### src/rtl/async_req_arbiter.sv
// Four-requester round-robin arbiter fed by asynchronous request lines.
// Each request is synchronized through two flops, then a three-state FSM
// (IDLE -> GRANT -> RELEASE -> IDLE) hands out a registered one-hot grant.
// Define ARB_TIMEOUT_EN to compile in the grant watchdog: a grant held for
// MAX_HOLD cycles is revoked, timeout pulses, and the requester stays masked
// until its request drops.
module async_req_arbiter #(
  parameter int unsigned MAX_HOLD = 16
) (
  input  logic       clk,
  input  logic       n_rst,
  input  logic [3:0] async_req,
  output logic [3:0] grant,
  output logic [1:0] grant_id,
  output logic       busy,
  output logic       timeout
);

  typedef enum logic [1:0] {StIdle, StGrant, StRelease} state_e;

  state_e     state_q, state_d;
  logic [3:0] req_meta_q, req_s_q;
  logic [3:0] grant_q, grant_d;
  logic [1:0] grant_id_q, grant_id_d;
  logic [1:0] last_id_q, last_id_d;
  logic [3:0] eligible;
  logic [1:0] winner;
  logic [1:0] idx;
  logic       found;

  if (MAX_HOLD < 2) begin : g_hold_chk
    $error("MAX_HOLD must be at least 2");
  end

`ifdef ARB_TIMEOUT_EN
  localparam int unsigned CntW = $clog2(MAX_HOLD);

  logic [CntW-1:0] hold_cnt_q, hold_cnt_d;
  logic [3:0]      mask_q, mask_d;
  logic            timeout_q, timeout_d;

  assign eligible = req_s_q & ~mask_q;
  assign timeout  = timeout_q;
`else
  assign eligible = req_s_q;
  assign timeout  = 1'b0;
`endif

  assign grant    = grant_q;
  assign grant_id = grant_id_q;
  assign busy     = (state_q != StIdle);

  // Two-flop synchronizer per request line.
  always_ff @(posedge clk or negedge n_rst) begin
    if (!n_rst) begin
      req_meta_q <= '0;
      req_s_q    <= '0;
    end else begin
      req_meta_q <= async_req;
      req_s_q    <= req_meta_q;
    end
  end

  // Round-robin search: first eligible index upward from last_id+1, wrapping.
  always_comb begin
    winner = last_id_q + 2'd1;
    found  = 1'b0;
    idx    = '0;
    for (int i = 1; i <= 4; i++) begin
      idx = last_id_q + 2'(i);
      if (!found && eligible[idx]) begin
        winner = idx;
        found  = 1'b1;
      end
    end
  end

  // Next-state and registered-output logic.
  always_comb begin
    state_d    = state_q;
    grant_d    = grant_q;
    grant_id_d = grant_id_q;
    last_id_d  = last_id_q;
`ifdef ARB_TIMEOUT_EN
    hold_cnt_d = hold_cnt_q;
    timeout_d  = 1'b0;
    // A mask bit lives only as long as its request stays high.
    mask_d     = mask_q & req_s_q;
`endif
    case (state_q)
      StIdle: begin
        if (found) begin
          state_d    = StGrant;
          grant_d    = 4'b0001 << winner;
          grant_id_d = winner;
`ifdef ARB_TIMEOUT_EN
          hold_cnt_d = '0;
`endif
        end
      end
      StGrant: begin
        if (!req_s_q[grant_id_q]) begin
          state_d   = StRelease;
          grant_d   = '0;
          last_id_d = grant_id_q;
`ifdef ARB_TIMEOUT_EN
        end else if (hold_cnt_q == CntW'(MAX_HOLD - 1)) begin
          state_d             = StRelease;
          grant_d             = '0;
          last_id_d           = grant_id_q;
          timeout_d           = 1'b1;
          mask_d[grant_id_q]  = 1'b1;
        end else begin
          hold_cnt_d = hold_cnt_q + 1'b1;
`endif
        end
      end
      StRelease: state_d = StIdle;
      default:   state_d = StIdle;
    endcase
  end

  // FSM and grant state; reset drops grant immediately, skipping RELEASE.
  always_ff @(posedge clk or negedge n_rst) begin
    if (!n_rst) begin
      state_q    <= StIdle;
      grant_q    <= '0;
      grant_id_q <= '0;
      // last_id of 3 makes the first search start at requester 0.
      last_id_q  <= 2'd3;
    end else begin
      state_q    <= state_d;
      grant_q    <= grant_d;
      grant_id_q <= grant_id_d;
      last_id_q  <= last_id_d;
    end
  end

`ifdef ARB_TIMEOUT_EN
  // Watchdog state: hold counter, per-requester mask, timeout pulse.
  always_ff @(posedge clk or negedge n_rst) begin
    if (!n_rst) begin
      hold_cnt_q <= '0;
      mask_q     <= '0;
      timeout_q  <= 1'b0;
    end else begin
      hold_cnt_q <= hold_cnt_d;
      mask_q     <= mask_d;
      timeout_q  <= timeout_d;
    end
  end
`endif

endmodule

### config.mk
export PLATFORM = ihp-sg13g2
export DESIGN_NAME = async_req_arbiter
export DESIGN_NICKNAME = d
export VERILOG_FILES = /design/src/rtl/async_req_arbiter.sv
export SDC_FILE = /design/constraint.sdc
export NUM_CORES = 1
export LEC_CHECK = 0
export ABC_AREA = 1
export BUFFER_PORTS_ARGS = -buffer_cell sg13g2_buf_2
export CORE_MARGIN = 24
export CORE_UTILIZATION = 30
export CTS_BUF_LIST = sg13g2_buf_4 sg13g2_buf_8 sg13g2_buf_16
export CTS_CLUSTER_SIZE = 7
export DETAILED_ROUTE_END_ITERATION = 12
export PLACE_DENSITY = 0.56
export SYNTH_ARGS = -nofsm -noshare
export SYNTH_HDL_FRONTEND = slang
export SYNTH_SLANG_ARGS = --single-unit
### constraint.sdc
create_clock -name clk -period 1.57 [get_ports clk]
set_input_delay 0.3925 -clock clk [delete_from_list [all_inputs] [get_ports clk]]
set_output_delay 0.3925 -clock clk [all_outputs]
set_load 0.02 [all_outputs]
* Yosys cells after proc, flatten, opt, wreduce, memory -nomap -nowiden
Index checks and enable logic that the tools add are counted.
W data, S select, Z words.
** Operators by class
- Div/mod/pow operators :: 0
- Muxes and demuxes :: 23
- $lt $le $gt $ge :: 5
- Equality and inequality tests :: 3
- $add $sub $neg :: 3
- Bitwise gates (word level) :: 1
- Reduce and logical (&&, ||, !) cells :: 13
- Multiply operators :: 0
- Shifts and indexed selects :: 1
** Operators by type and width (number)
- $lt A2 B3 Y1 const B :: 5
- $bmux W1 S2 :: 5
- $mux W2 :: 5
- $mux W1 :: 9
- $mux W4 :: 2
- $pmux W4 S2 :: 1
- $reduce_and A2 Y1 :: 3
- $add A2 B2 Y2 const B :: 2
- $ne A2 B2 Y1 const B :: 2
- $pmux W2 S2 :: 1
- $reduce_bool A2 Y1 :: 2
- $shl A1 B2 Y4 const A :: 1
- $logic_and A1 B1 Y1 :: 3
- $logic_not A1 Y1 :: 3
- $reduce_and A3 Y1 :: 1
- $add A2 B1 Y2 const B :: 1
- $eq A2 B1 Y1 const B :: 1
- $logic_not A2 Y1 :: 1
- $not A1 Y1 :: 1
** Storage, ports and cells
- Bits in writable memories :: 0
- Latch bits :: 0
- Memories :: 0
- Flip-flop bits (word level) :: 18
- Output and inout port bits :: 8
- Bits in read-only memories :: 0
- Word-level logic and storage cells :: 55
- Input bits :: 6

* Depth between registers and ports, before layout
Gate-level depths: netlist (run 1).
- Depth after elaboration :: 16
- Gate-level depth with buffers :: 15
- Depth with buffers taken out :: 14

* Worst setup path after synthesis (run 1)
No wires, ideal clock.
- Kind :: reg2reg
- Start :: register last_id_q[1]
- End :: register grant_q[1] (netlist: grant[1])
- Period minus slack after synthesis :: 1.186 ns
- Path slack :: 0.384 ns
- Library setup time :: 0.118 ns
- Data required time :: 1.452 ns
- Data arrival time :: 1.068 ns
- Buffers on the path :: 0
- Cell stages (with the launch flop) :: 10
- Cell sequence :: dfrbpq_1 -> xor2_1 -> nor2_2 -> a21oi_2 -> nand3_1 -> nand3_1 -> nand2_2 -> nor2b_2 -> nand3_1 -> nand2_1
** Between the ends
- Cells in the longest elaborated chain, start to end :: 16
- Elaborated cells on any way between the ends :: 29
- Classes of those cells :: add/sub: 3; eq/ne: 1; shift: 1; mux: 17; reduce/logical: 7
** RTL lines
- start, declared :: RTL line 25 : logic [1:0] last_id_q, last_id_d;
- start signal, assigned :: RTL line 135 : last_id_q <= last_id_d;
- $add A2 B1 Y2 :: RTL line 66, 70
- $bmux W1 S2 :: RTL line 71 : if (!found && eligible[idx]) begin
- $mux W1 (not written as such) :: RTL line 71
- $mux W1 :: RTL line 71
- $logic_not A1 Y1 :: RTL line 71
- $logic_and A1 B1 Y1 :: RTL line 71
- $mux W1 :: RTL line 71
- $logic_not A1 Y1 :: RTL line 71
- $logic_and A1 B1 Y1 :: RTL line 71
- $mux W1 :: RTL line 71
- $logic_not A1 Y1 :: RTL line 71
- $logic_and A1 B1 Y1 :: RTL line 71
- $mux W2 :: RTL line 71
- $shl A1 B2 Y4 :: RTL line 94 : grant_d = 4'b0001 << winner;
- $mux W4 :: RTL line 92 : if (found) begin
- $pmux W4 S2 :: RTL line 90 : case (state_q)
- end signal, assigned :: RTL line 133 : grant_q <= grant_d;
- end, declared :: RTL line 23 : logic [3:0] grant_q, grant_d;
Several ways; a longest one is shown, not always the timed one. The select of a mux whose other input is x is not followed.
A chain may end at the register's enable or synchronous reset.

* Worst setup path after layout (run 1)
- Start :: register last_id_q[1]
- End :: register grant_q[0] (netlist: grant[0])
Same word-level chain as after synthesis.

==> run metrics, run 1 <==
Critical R2R Launch=last_id_q[1]$_DFFE_PN1P_; drc violations=0; Hold Buf Count CTS=0; CTS sink count=18; Core Area=0.005447 mm²; area of the multi-input gates=753.0 µm²; worst-margin pin slew=about 0.22 ns; total number of vias=772; setup TNS=0 ns; Post-Syn Area=0.001729 mm²; Core Rows=19; fraction of layout cells with a size suffix above 1=between 20% and 30%; max-fanout violation count=0; number of max-cap violations=0; synth warn=1; reg-to-reg slack, setup=0.18 ns; endpoints failing setup=0; CP endpoint kind=register; Final Hold Viols=0; Wirelength per Cell=18.80 µm; Hold Path Class=reg -> reg; mux cell area share after synthesis=0%; WL final=2689 µm; Global Route Usage Sum=under 10%; CP max-delay cell=dfrbpq_1; Req. time, crit path=1.64 ns; Tapcells=0; H-tree Lvls=2; CP most frequent cell=nand3_1; Clock Tree Buf Depth=2; reg2reg end=grant[0]$_DFFE_PN0P_; fin crit share=88.58%; sequential cell area=881.8 µm²; largest family of logic cells by synthesized area=simple AND/OR/NAND/NOR gates; NumNets Final=149; I/O Buffers=12; Mapped Cells=between 100 and 150; TritonRoute pass-1 iters=4; RSZ-0062 raised after global routing=no; first-pass GRT wire length=4348 µm; filler instances=370; Routed Antenna Nets=0; FMAX=719.0 MHz; n_diodes=0; CP arrival=approximately 1.5 ns; Initial DRC Count=32; mean number of vias per cell=5.399; sequential share of the synthesized area=about half; Yosys reg bits=18; clock latency on the worst-skew pair=0.18 ns; DIE AREA=0.01536 mm²; status=complete, no violations; Hold Crit Depth=0; xor/xnor share of the synthesized area=1.679%; CTS tree=done; largest net degree at the start of global routing=9; GRT Residual Overflow=0; cells along the critical path=xor2_1 -> nor2_2 -> a21oi_2 -> nand3_1 -> nand3_1 -> nand2_1 -> nor2b_2 -> nand3_1 -> nand2_1; worst hold path endpoint=eligible[3]$_DFF_PN0_; gp weighted congestion=0.4632; vias in the first global route=between 700 and 800; Rel. slew slack=between 90% and 100%; simple-gate share of the synthesized area=a little over a third; synth unique cells=21; CP Max Fanout=6; Root Driver=buf_4; syn nets=126; max incr delay on CP=0.25 ns; Initial Util=a little under a third; complex-gate fraction of the synthesized area=under 10%; Top-Level Pins=14; post-layout util=35.54%; Detail Placement HPWL=2104 µm; area grow syn2layout=11.96%; final setup skew=between 0.003 and 0.004 ns; fin. max-slew vios=0; post-synthesis average cell area=around 14 µm²; Crit Path Class=reg -> reg; die height=123.9 µm; Reg2Reg Depth=9; minimum clock period=1.391 ns; clock buffer count from CTS=5; Die Span X=123.9 µm; startpoint types=register; clk slew on worst S/H paths=approximately 0.04 ns; hold path startpoint=req_meta_q[3]$_DFF_PN0_; initial antenna violation count=0
-- sequential cells by signal (all words and copies together), names as in the netlist --
| name | flops |
|---|---|
| eligible | 4 |
| grant | 4 |
| grant_id | 2 |
| last_id_q | 2 |
| req_meta_q | 4 |
| state_q | 2 |
-- layout by cell type, fill, tap and decap left out, drive strengths merged --
cell type / synthesis / final
a21oi: 3 / 3
a22oi: 1 / 1
buf: 2 / 23
dfrbpq: 18 / 18
inv: 10 / 12
nand2: 56 / 56
nand2b: 4 / 4
nand3: 7 / 7
nand3b: 1 / 1
nor2: 6 / 6
nor2b: 3 / 3
o21ai: 6 / 6
tielo: 1 / 1
xnor2: 1 / 1
xor2: 1 / 1
-- kinds of logic after synthesis --
| group | after synthesis |
|---|---|
| AOI/OAI and AO/OA | 10 |
| xor gates and xnor gates | 2 |
| buffers and inverters | 12 |
| DFF | 18 |
| other | 1 |
| and+or+nand+nor | 77 |
-- cells in the mapped netlist, drive strengths merged --
master  instances  share of area (%)
a21oi           3                1.9
o21ai           6                3.1
nor2b           3                2.0
nand3           7                3.7
nand2b          4                2.1
inv            10                3.3
nor2            6                2.9
xor2            1               0.84
buf             2                1.8
nand3b          1               0.73
a22oi           1               0.63
tielo           1               0.42
xnor2           1               0.84
dfrbpq         18                 51
nand2          56                 25
-- layer usage --
metal	wire, µm	global-route usage [%]	vias to the layer above
Metal1	-	-	430
Metal3	1160	3.934	8
Metal5	0	0	-
Metal4	34	0	0
Metal2	1493	6.796	334
-- metrics by stage --
step	cells	hold WS, ns	worst slack, ns	instance area, µm²
after floorplan	120	0.1836	0.3844	1729
after global placement	133	0.1840	0.1396	1829
after detailed placement	133	0.1842	0.1072	1829
after CTS	140	0.1959	0.09947	1912
after global routing	143	0.2015	0.007299	1936
final	143	0.1951	0.1793	1936
-- how the worst max path moves through the flow --
stage / cells past startpoint / slack (ns) / endpoint / from
floorplan: 9 / 0.38 / grant[1]$_DFFE_PN0P_ / last_id_q[1]$_DFFE_PN1P_
global placement: 11 / 0.14 / grant[1]$_DFFE_PN0P_ / last_id_q[0]$_DFFE_PN1P_
detailed placement: 11 / 0.11 / grant[0]$_DFFE_PN0P_ / last_id_q[0]$_DFFE_PN1P_
CTS: 11 / 0.1 / grant[0]$_DFFE_PN0P_ / last_id_q[0]$_DFFE_PN1P_
global route: 11 / 0.007 / grant[0]$_DFFE_PN0P_ / last_id_q[0]$_DFFE_PN1P_
finish: 9 / 0.18 / grant[0]$_DFFE_PN0P_ / last_id_q[1]$_DFFE_PN1P_
-- layout make-up --
cell class              instances  share of cell area [%]
clock inverters                 2                  0.5623
tie cells                       1                  0.3749
multi-input cells              89                   38.89
flip-flops and latches         18                   45.55
clock buffers                   5                   3.749
inverters                      10                   2.905
repair buffers                 18                   7.966
-- repair_timing --
action	in CTS	in global routing
setup endpoints to repair	0	4
setup buffers	0	3
resized for setup	0	1
-- critical path: cells and delay by family, from the launching register on --
family,cells,cell delay [ns]
XOR/XNOR,1,0.25
AND/OR/NAND/NOR,7,0.65
flip-flops,1,0.25
AO/OA/AOI/OAI,1,0.11
Power of run 1 is not shown: default switching activity piles up to over one toggle a cycle in this logic, so the estimate is an artifact.
==> run 2, diff against run 1 <==
- clock period: 1.57 -> 1.8 ns (I/O delays scaled with it)
==> run 2 against run 1 <==
  * Critical endpoint is now grant[1]$_DFFE_PN0P_
  * Cell count shrank 2.1%
  * Utilization shrank 0.43 points
  * Routed wire length shrank 2.5%
  * Cell area fell by 1.2%
  * First-iteration DRC count shrank 9.4%
  * Critical path type unchanged
  * Global-route usage hardly changed
==> run metrics, run 2 (synthesized netlist as in run 1, its figures left out) <==
status=complete, no violations; Req. time, crit path=1.87 ns (+0.23 ns); CTS sink count=18 (unchanged); clk slew on worst S/H paths=0.04 ns (about the same); CP most frequent cell=nand3_1; Hold Buf Count CTS=0 (unchanged); clock buffer count from CTS=5 (unchanged); GRT Residual Overflow=0 (unchanged); Global Route Usage Sum=2.617% (+0.020 points); fraction of layout cells with a size suffix above 1=20.71% (-0.26 points); cells along the critical path=buf_1 -> nor2_1 -> nor2_1 -> nor2_2 -> a21oi_2 -> nand3_1 -> nand3_1 -> nand2_2 -> nor2b_2 -> nand3_1 -> nand2_1; fin crit share=82.18% (-6.4 points); startpoint types=register; cts repair resizes=0 (unchanged); fin. max-slew vios=0 (unchanged); Clock Tree Buf Depth=2 (unchanged); final setup skew=0.001329 ns (-0.002216 ns); Root Driver=buf_4; total number of vias=739 (-4.3%); drc violations=0 (unchanged); Finished Layout Cells=140 (-2.1%); initial antenna violation count=0 (unchanged); Routed Antenna Nets=0 (unchanged); area grow syn2layout=10.60%; mean number of vias per cell=5.279 (-2.2%); Initial DRC Count=29 (-9.4%); Final Hold Viols=0 (unchanged); Tapcells=0 (unchanged); max-fanout violation count=0 (unchanged); Initial Util=31.75% (unchanged); I/O Buffers=12 (unchanged); CTS tree=done; Core Rows=19 (unchanged); WL final=2623 µm (-2.5%); die height=123.9 µm (unchanged); setup TNS=0 ns (unchanged); clock latency on the worst-skew pair=0.18 ns (about the same); minimum clock period=1.479 ns (+0.08848 ns); NumNets Final=146 (-2.0%); first-pass GRT wire length=4334 µm (-0.32%); vias in the first global route=746 (+2.1%); FMAX=676.0 MHz (-6.0%); Top-Level Pins=14 (unchanged); number of max-cap violations=0 (unchanged); post-CTS setup buffers=0 (unchanged); H-tree Lvls=2 (unchanged); Rel. slew slack=91.06% (-0.27 points); gp weighted congestion=0.4629 (about the same); Core Area=0.005447 mm² (unchanged); CP max-delay cell=dfrbpq_1; Detail Placement HPWL=2101 µm (-0.14%); n_diodes=0 (unchanged); Die Span X=123.9 µm (unchanged); endpoints failing setup=0 (unchanged); commonest non-fill, non-tap cell in the layout=nand2_1; max incr delay on CP=0.24 ns (about the same); Hold Path Class=reg -> reg; CP arrival=1.55 ns (+0.09 ns); CP Max Fanout=8 (+2); most frequent cells in the layout=nand2_1 (50), dfrbpq_1 (18), buf_2 (12); TritonRoute pass-1 iters=4 (unchanged); RSZ-0062 raised after global routing=no; DIE AREA=0.01536 mm² (unchanged); Inst Count DP=133 (unchanged); filler instances=367 (-0.81%); Wirelength per Cell=18.74 µm (-0.36%); CP endpoint kind=register; Crit Path Class=reg -> reg; largest net degree at the start of global routing=9 (unchanged); worst-margin pin slew=0.2242 ns (+0.006804 ns)
==> run 2: stage by stage <==
step                      util (%)  setup slack, ns  hold WS [ns]  cell area (µm²)
final                        35.11           0.3208        0.1942             1912
after floorplan                  -           0.6144        0.1836             1729
after global routing         35.11           0.1677        0.1961             1912
after global placement       33.58           0.3615        0.1838             1829
after CTS                    35.11           0.3276        0.1946             1912
after detailed placement     33.58           0.3431        0.1842             1829
==> run 2: layout make-up <==
type / count / area (µm²) / area share, %
Multi-Input combinational cell: 89 / 753.0 / 39.37
Clock buffer: 5 / 72.58 / 3.795
Timing Repair Buffer: 15 / 130.6 / 6.831
Sequential cell: 18 / 881.8 / 46.11
Clock inverter: 2 / 10.89 / 0.5693
Tie cell: 1 / 7.258 / 0.3795
Inverter: 10 / 56.25 / 2.941
==> run 2: critical path, delay by kind of cell (launching register included) <==
family                 cells  cell delay [ns]
buffers and inverters      1             0.20
flip-flops                 1             0.24
AND/OR/NAND/NOR            9             0.80
AO/OA/AOI/OAI              1             0.12
==> run 2: path summary, 6_finish.rpt <==
path                                         endpoint  depth (start not counted)                      from  slack, ns
worst min register to register  eligible[2]$_DFF_PN0_                          0   req_meta_q[2]$_DFF_PN0_       0.19
worst min-delay path            eligible[2]$_DFF_PN0_                          0   req_meta_q[2]$_DFF_PN0_       0.19
min in group asynchronous        grant[1]$_DFFE_PN0P_                          1                     n_rst       0.50
max in group asynchronous       eligible[2]$_DFF_PN0_                          2                     n_rst       1.02
worst max-delay path             grant[1]$_DFFE_PN0P_                         11  last_id_q[0]$_DFFE_PN1P_       0.32
worst max register to register   grant[1]$_DFFE_PN0P_                         11  last_id_q[0]$_DFFE_PN1P_       0.32
==> run 2: routing by layer <==
metal / wire (µm) / up-vias / share of wire (%) / global-route usage, %
Metal1: - / 426 / - / -
Metal5: 0 / - / 0 / 0
Metal4: 38 / 0 / 1.4 / 0
Metal2: 1451 / 308 / 55 / 6.437
Metal3: 1133 / 5 / 43 / 4.277
Power of run 2 is left out for the same reason.
==> run 3, diff against run 2 <==
- clock period: 1.8 -> 1.49 ns (I/O delays scaled with it)
==> run 3 against run 2 <==
  * Cell count rose by 4.3%
  * Register-to-register slack got worse by 0.18 ns
  * Utilization rose by 1.1 points
  * Sequential share of layout area fell by 1.3 points
  * Clock-buffer cell count did not move
  * Fmax rose by 9.7%
  * Worst hold slack barely moved
  * Critical path type unchanged
  * Highest routed layer unchanged
==> run metrics, run 3 (synthesized netlist as in run 1, its figures left out) <==
number of max-cap violations=0 (unchanged); Core Area=0.005447 mm² (unchanged); minimum clock period=1.349 ns (-0.1306 ns); Top-Level Pins=14 (unchanged); DR WL Metal3=1121 µm (-1.1%); Hold Buf Count CTS=0 (unchanged); Initial DRC Count=59 (+100%); fin. max-slew vios=0 (unchanged); Metal4 routed WL=49 µm (+29%); area of the multi-input gates=758.4 µm² (+0.72%); vias in the first global route=792 (+6.2%); Setup crit start=last_id_q[0]$_DFFE_PN1P_; CP max-delay cell=dfrbpq_2; Crit Path Class=reg -> reg; GRT Residual Overflow=0 (unchanged); CTS sink count=18 (unchanged); Wirelength per Cell=18.90 µm (+0.90%); Req. time, crit path=1.56 ns (-0.31 ns); Clock Tree Buf Depth=2 (unchanged); worst-margin pin slew=0.2058 ns (-0.01846 ns); total number of vias=772 (+4.5%); FMAX=741.5 MHz (+9.7%); clock buffer count from CTS=5 (unchanged); NumNets Final=152 (+4.1%); Routed Antenna Nets=0 (unchanged); CTS tree=done; initial antenna violation count=0 (unchanged); CP endpoint kind=register; Root Driver=buf_4; Initial Util=31.75% (unchanged); max-fanout violation count=0 (unchanged); sequential cell area=883.6 µm² (+0.21%); Hold Path Class=reg -> reg; commonest non-fill, non-tap cell in the layout=nand2_1; filler instances=370 (+0.82%); Core Rows=19 (unchanged); fraction of layout cells with a size suffix above 1=21.92% (+1.2 points); CP Max Fanout=8 (unchanged); I/O Buffers=12 (unchanged); die height=123.9 µm (unchanged); Rel. slew slack=91.79% (+0.74 points); area grow syn2layout=13.96%; Detail Placement HPWL=2162 µm (+2.9%); hold path startpoint=req_meta_q[0]$_DFF_PN0_; Finished Layout Cells=146 (+4.3%); first-pass GRT wire length=4564 µm (+5.3%); TritonRoute pass-1 iters=4 (unchanged); mean number of vias per cell=5.288 (+0.17%); n_diodes=0 (unchanged); final setup skew=0.004558 ns (+0.003229 ns); Tapcells=0 (unchanged); clock latency on the worst-skew pair=0.19 ns (about the same); H-tree Lvls=2 (unchanged); drc violations=0 (unchanged); DIE AREA=0.01536 mm² (unchanged); Critical R2R Launch=last_id_q[0]$_DFFE_PN1P_; Inst Count DP=135 (+1.5%); gp weighted congestion=0.4629 (unchanged); clk slew on worst S/H paths=0.04 ns (about the same); cells along the critical path=buf_4 -> nand2_1 -> nand2_1 -> nand2_1 -> nand2_1 -> nor2_2 -> nand3_1 -> nand3_1 -> nand2_2 -> nor2b_2 -> nand3_1 -> nand2_1; endpoints failing setup=0 (unchanged); largest net degree at the start of global routing=9 (unchanged); CP arrival=1.42 ns (-0.13 ns); fin crit share=90.51% (+8.3 points); WL final=2760 µm (+5.2%); Die Span X=123.9 µm (unchanged); Final Hold Viols=0 (unchanged); Global Route Usage Sum=2.721% (+0.10 points); max incr delay on CP=0.21 ns (-0.03 ns); Metal2 wire length=1589 µm (+9.5%); status=complete, no violations; CP most frequent cell=nand2_1; most frequent cells in the layout=nand2_1 (50), dfrbpq_1 (17), buf_2 (12); startpoint types=register
==> run 3: stage by stage <==
step                      TNS (ns)  instance area [µm²]  hold WS (ns)  util, %  worst slack [ns]
after floorplan                  0                 1729        0.1836        -            0.3044
after global placement           0                 1845        0.1838    33.88            0.1335
after detailed placement         0                 1845        0.1842    33.88            0.1130
after CTS                        0                 1929        0.1949    35.41           0.09176
after global routing      -0.01053                 1970        0.1967    36.18         -0.008433
final                            0                 1970        0.1944    36.18            0.1414
==> run 3: repair_timing <==
action	in CTS	in global routing
setup buffers	0	4
gates resized for setup	0	3
setup endpoints to repair	0	6
==> run 3: worst max-delay path, delay by kind of cell, from the launching register on <==
kind                   cells  cell delay, ns
flip-flops                 1            0.21
buffers and inverters      1            0.10
AND/OR/NAND/NOR           11            0.92
==> run 3: path summary, 6_finish.rpt <==
kind,cells past startpoint,slack (ns),endpoint
min in group asynchronous,1,0.42,grant[1]$_DFFE_PN0P_
max in group asynchronous,2,0.79,eligible[2]$_DFF_PN0_
worst min-delay path,0,0.19,eligible[0]$_DFF_PN0_
worst max-delay path,12,0.14,grant[1]$_DFFE_PN0P_
worst max register to register,12,0.14,grant[1]$_DFFE_PN0P_
worst min register to register,0,0.19,eligible[0]$_DFF_PN0_
==> run 3: area by class of cell <==
cell class / count / share of cell area, %
Timing Repair Buffer: 21 / 9.208
Tie cell: 1 / 0.3683
Clock buffer: 5 / 3.683
Multi-Input combinational cell: 89 / 38.49
Clock inverter: 2 / 0.5525
Inverter: 10 / 2.855
Sequential cell: 18 / 44.84
==> run 3: layer usage <==
metal	vias to the layer above	share of wire, %	GRT usage [%]
Metal5	-	0	0
Metal1	436	-	-
Metal2	326	58	7.036
Metal4	0	1.8	0
Metal3	10	41	4.186
Power of run 3 is left out for the same reason.
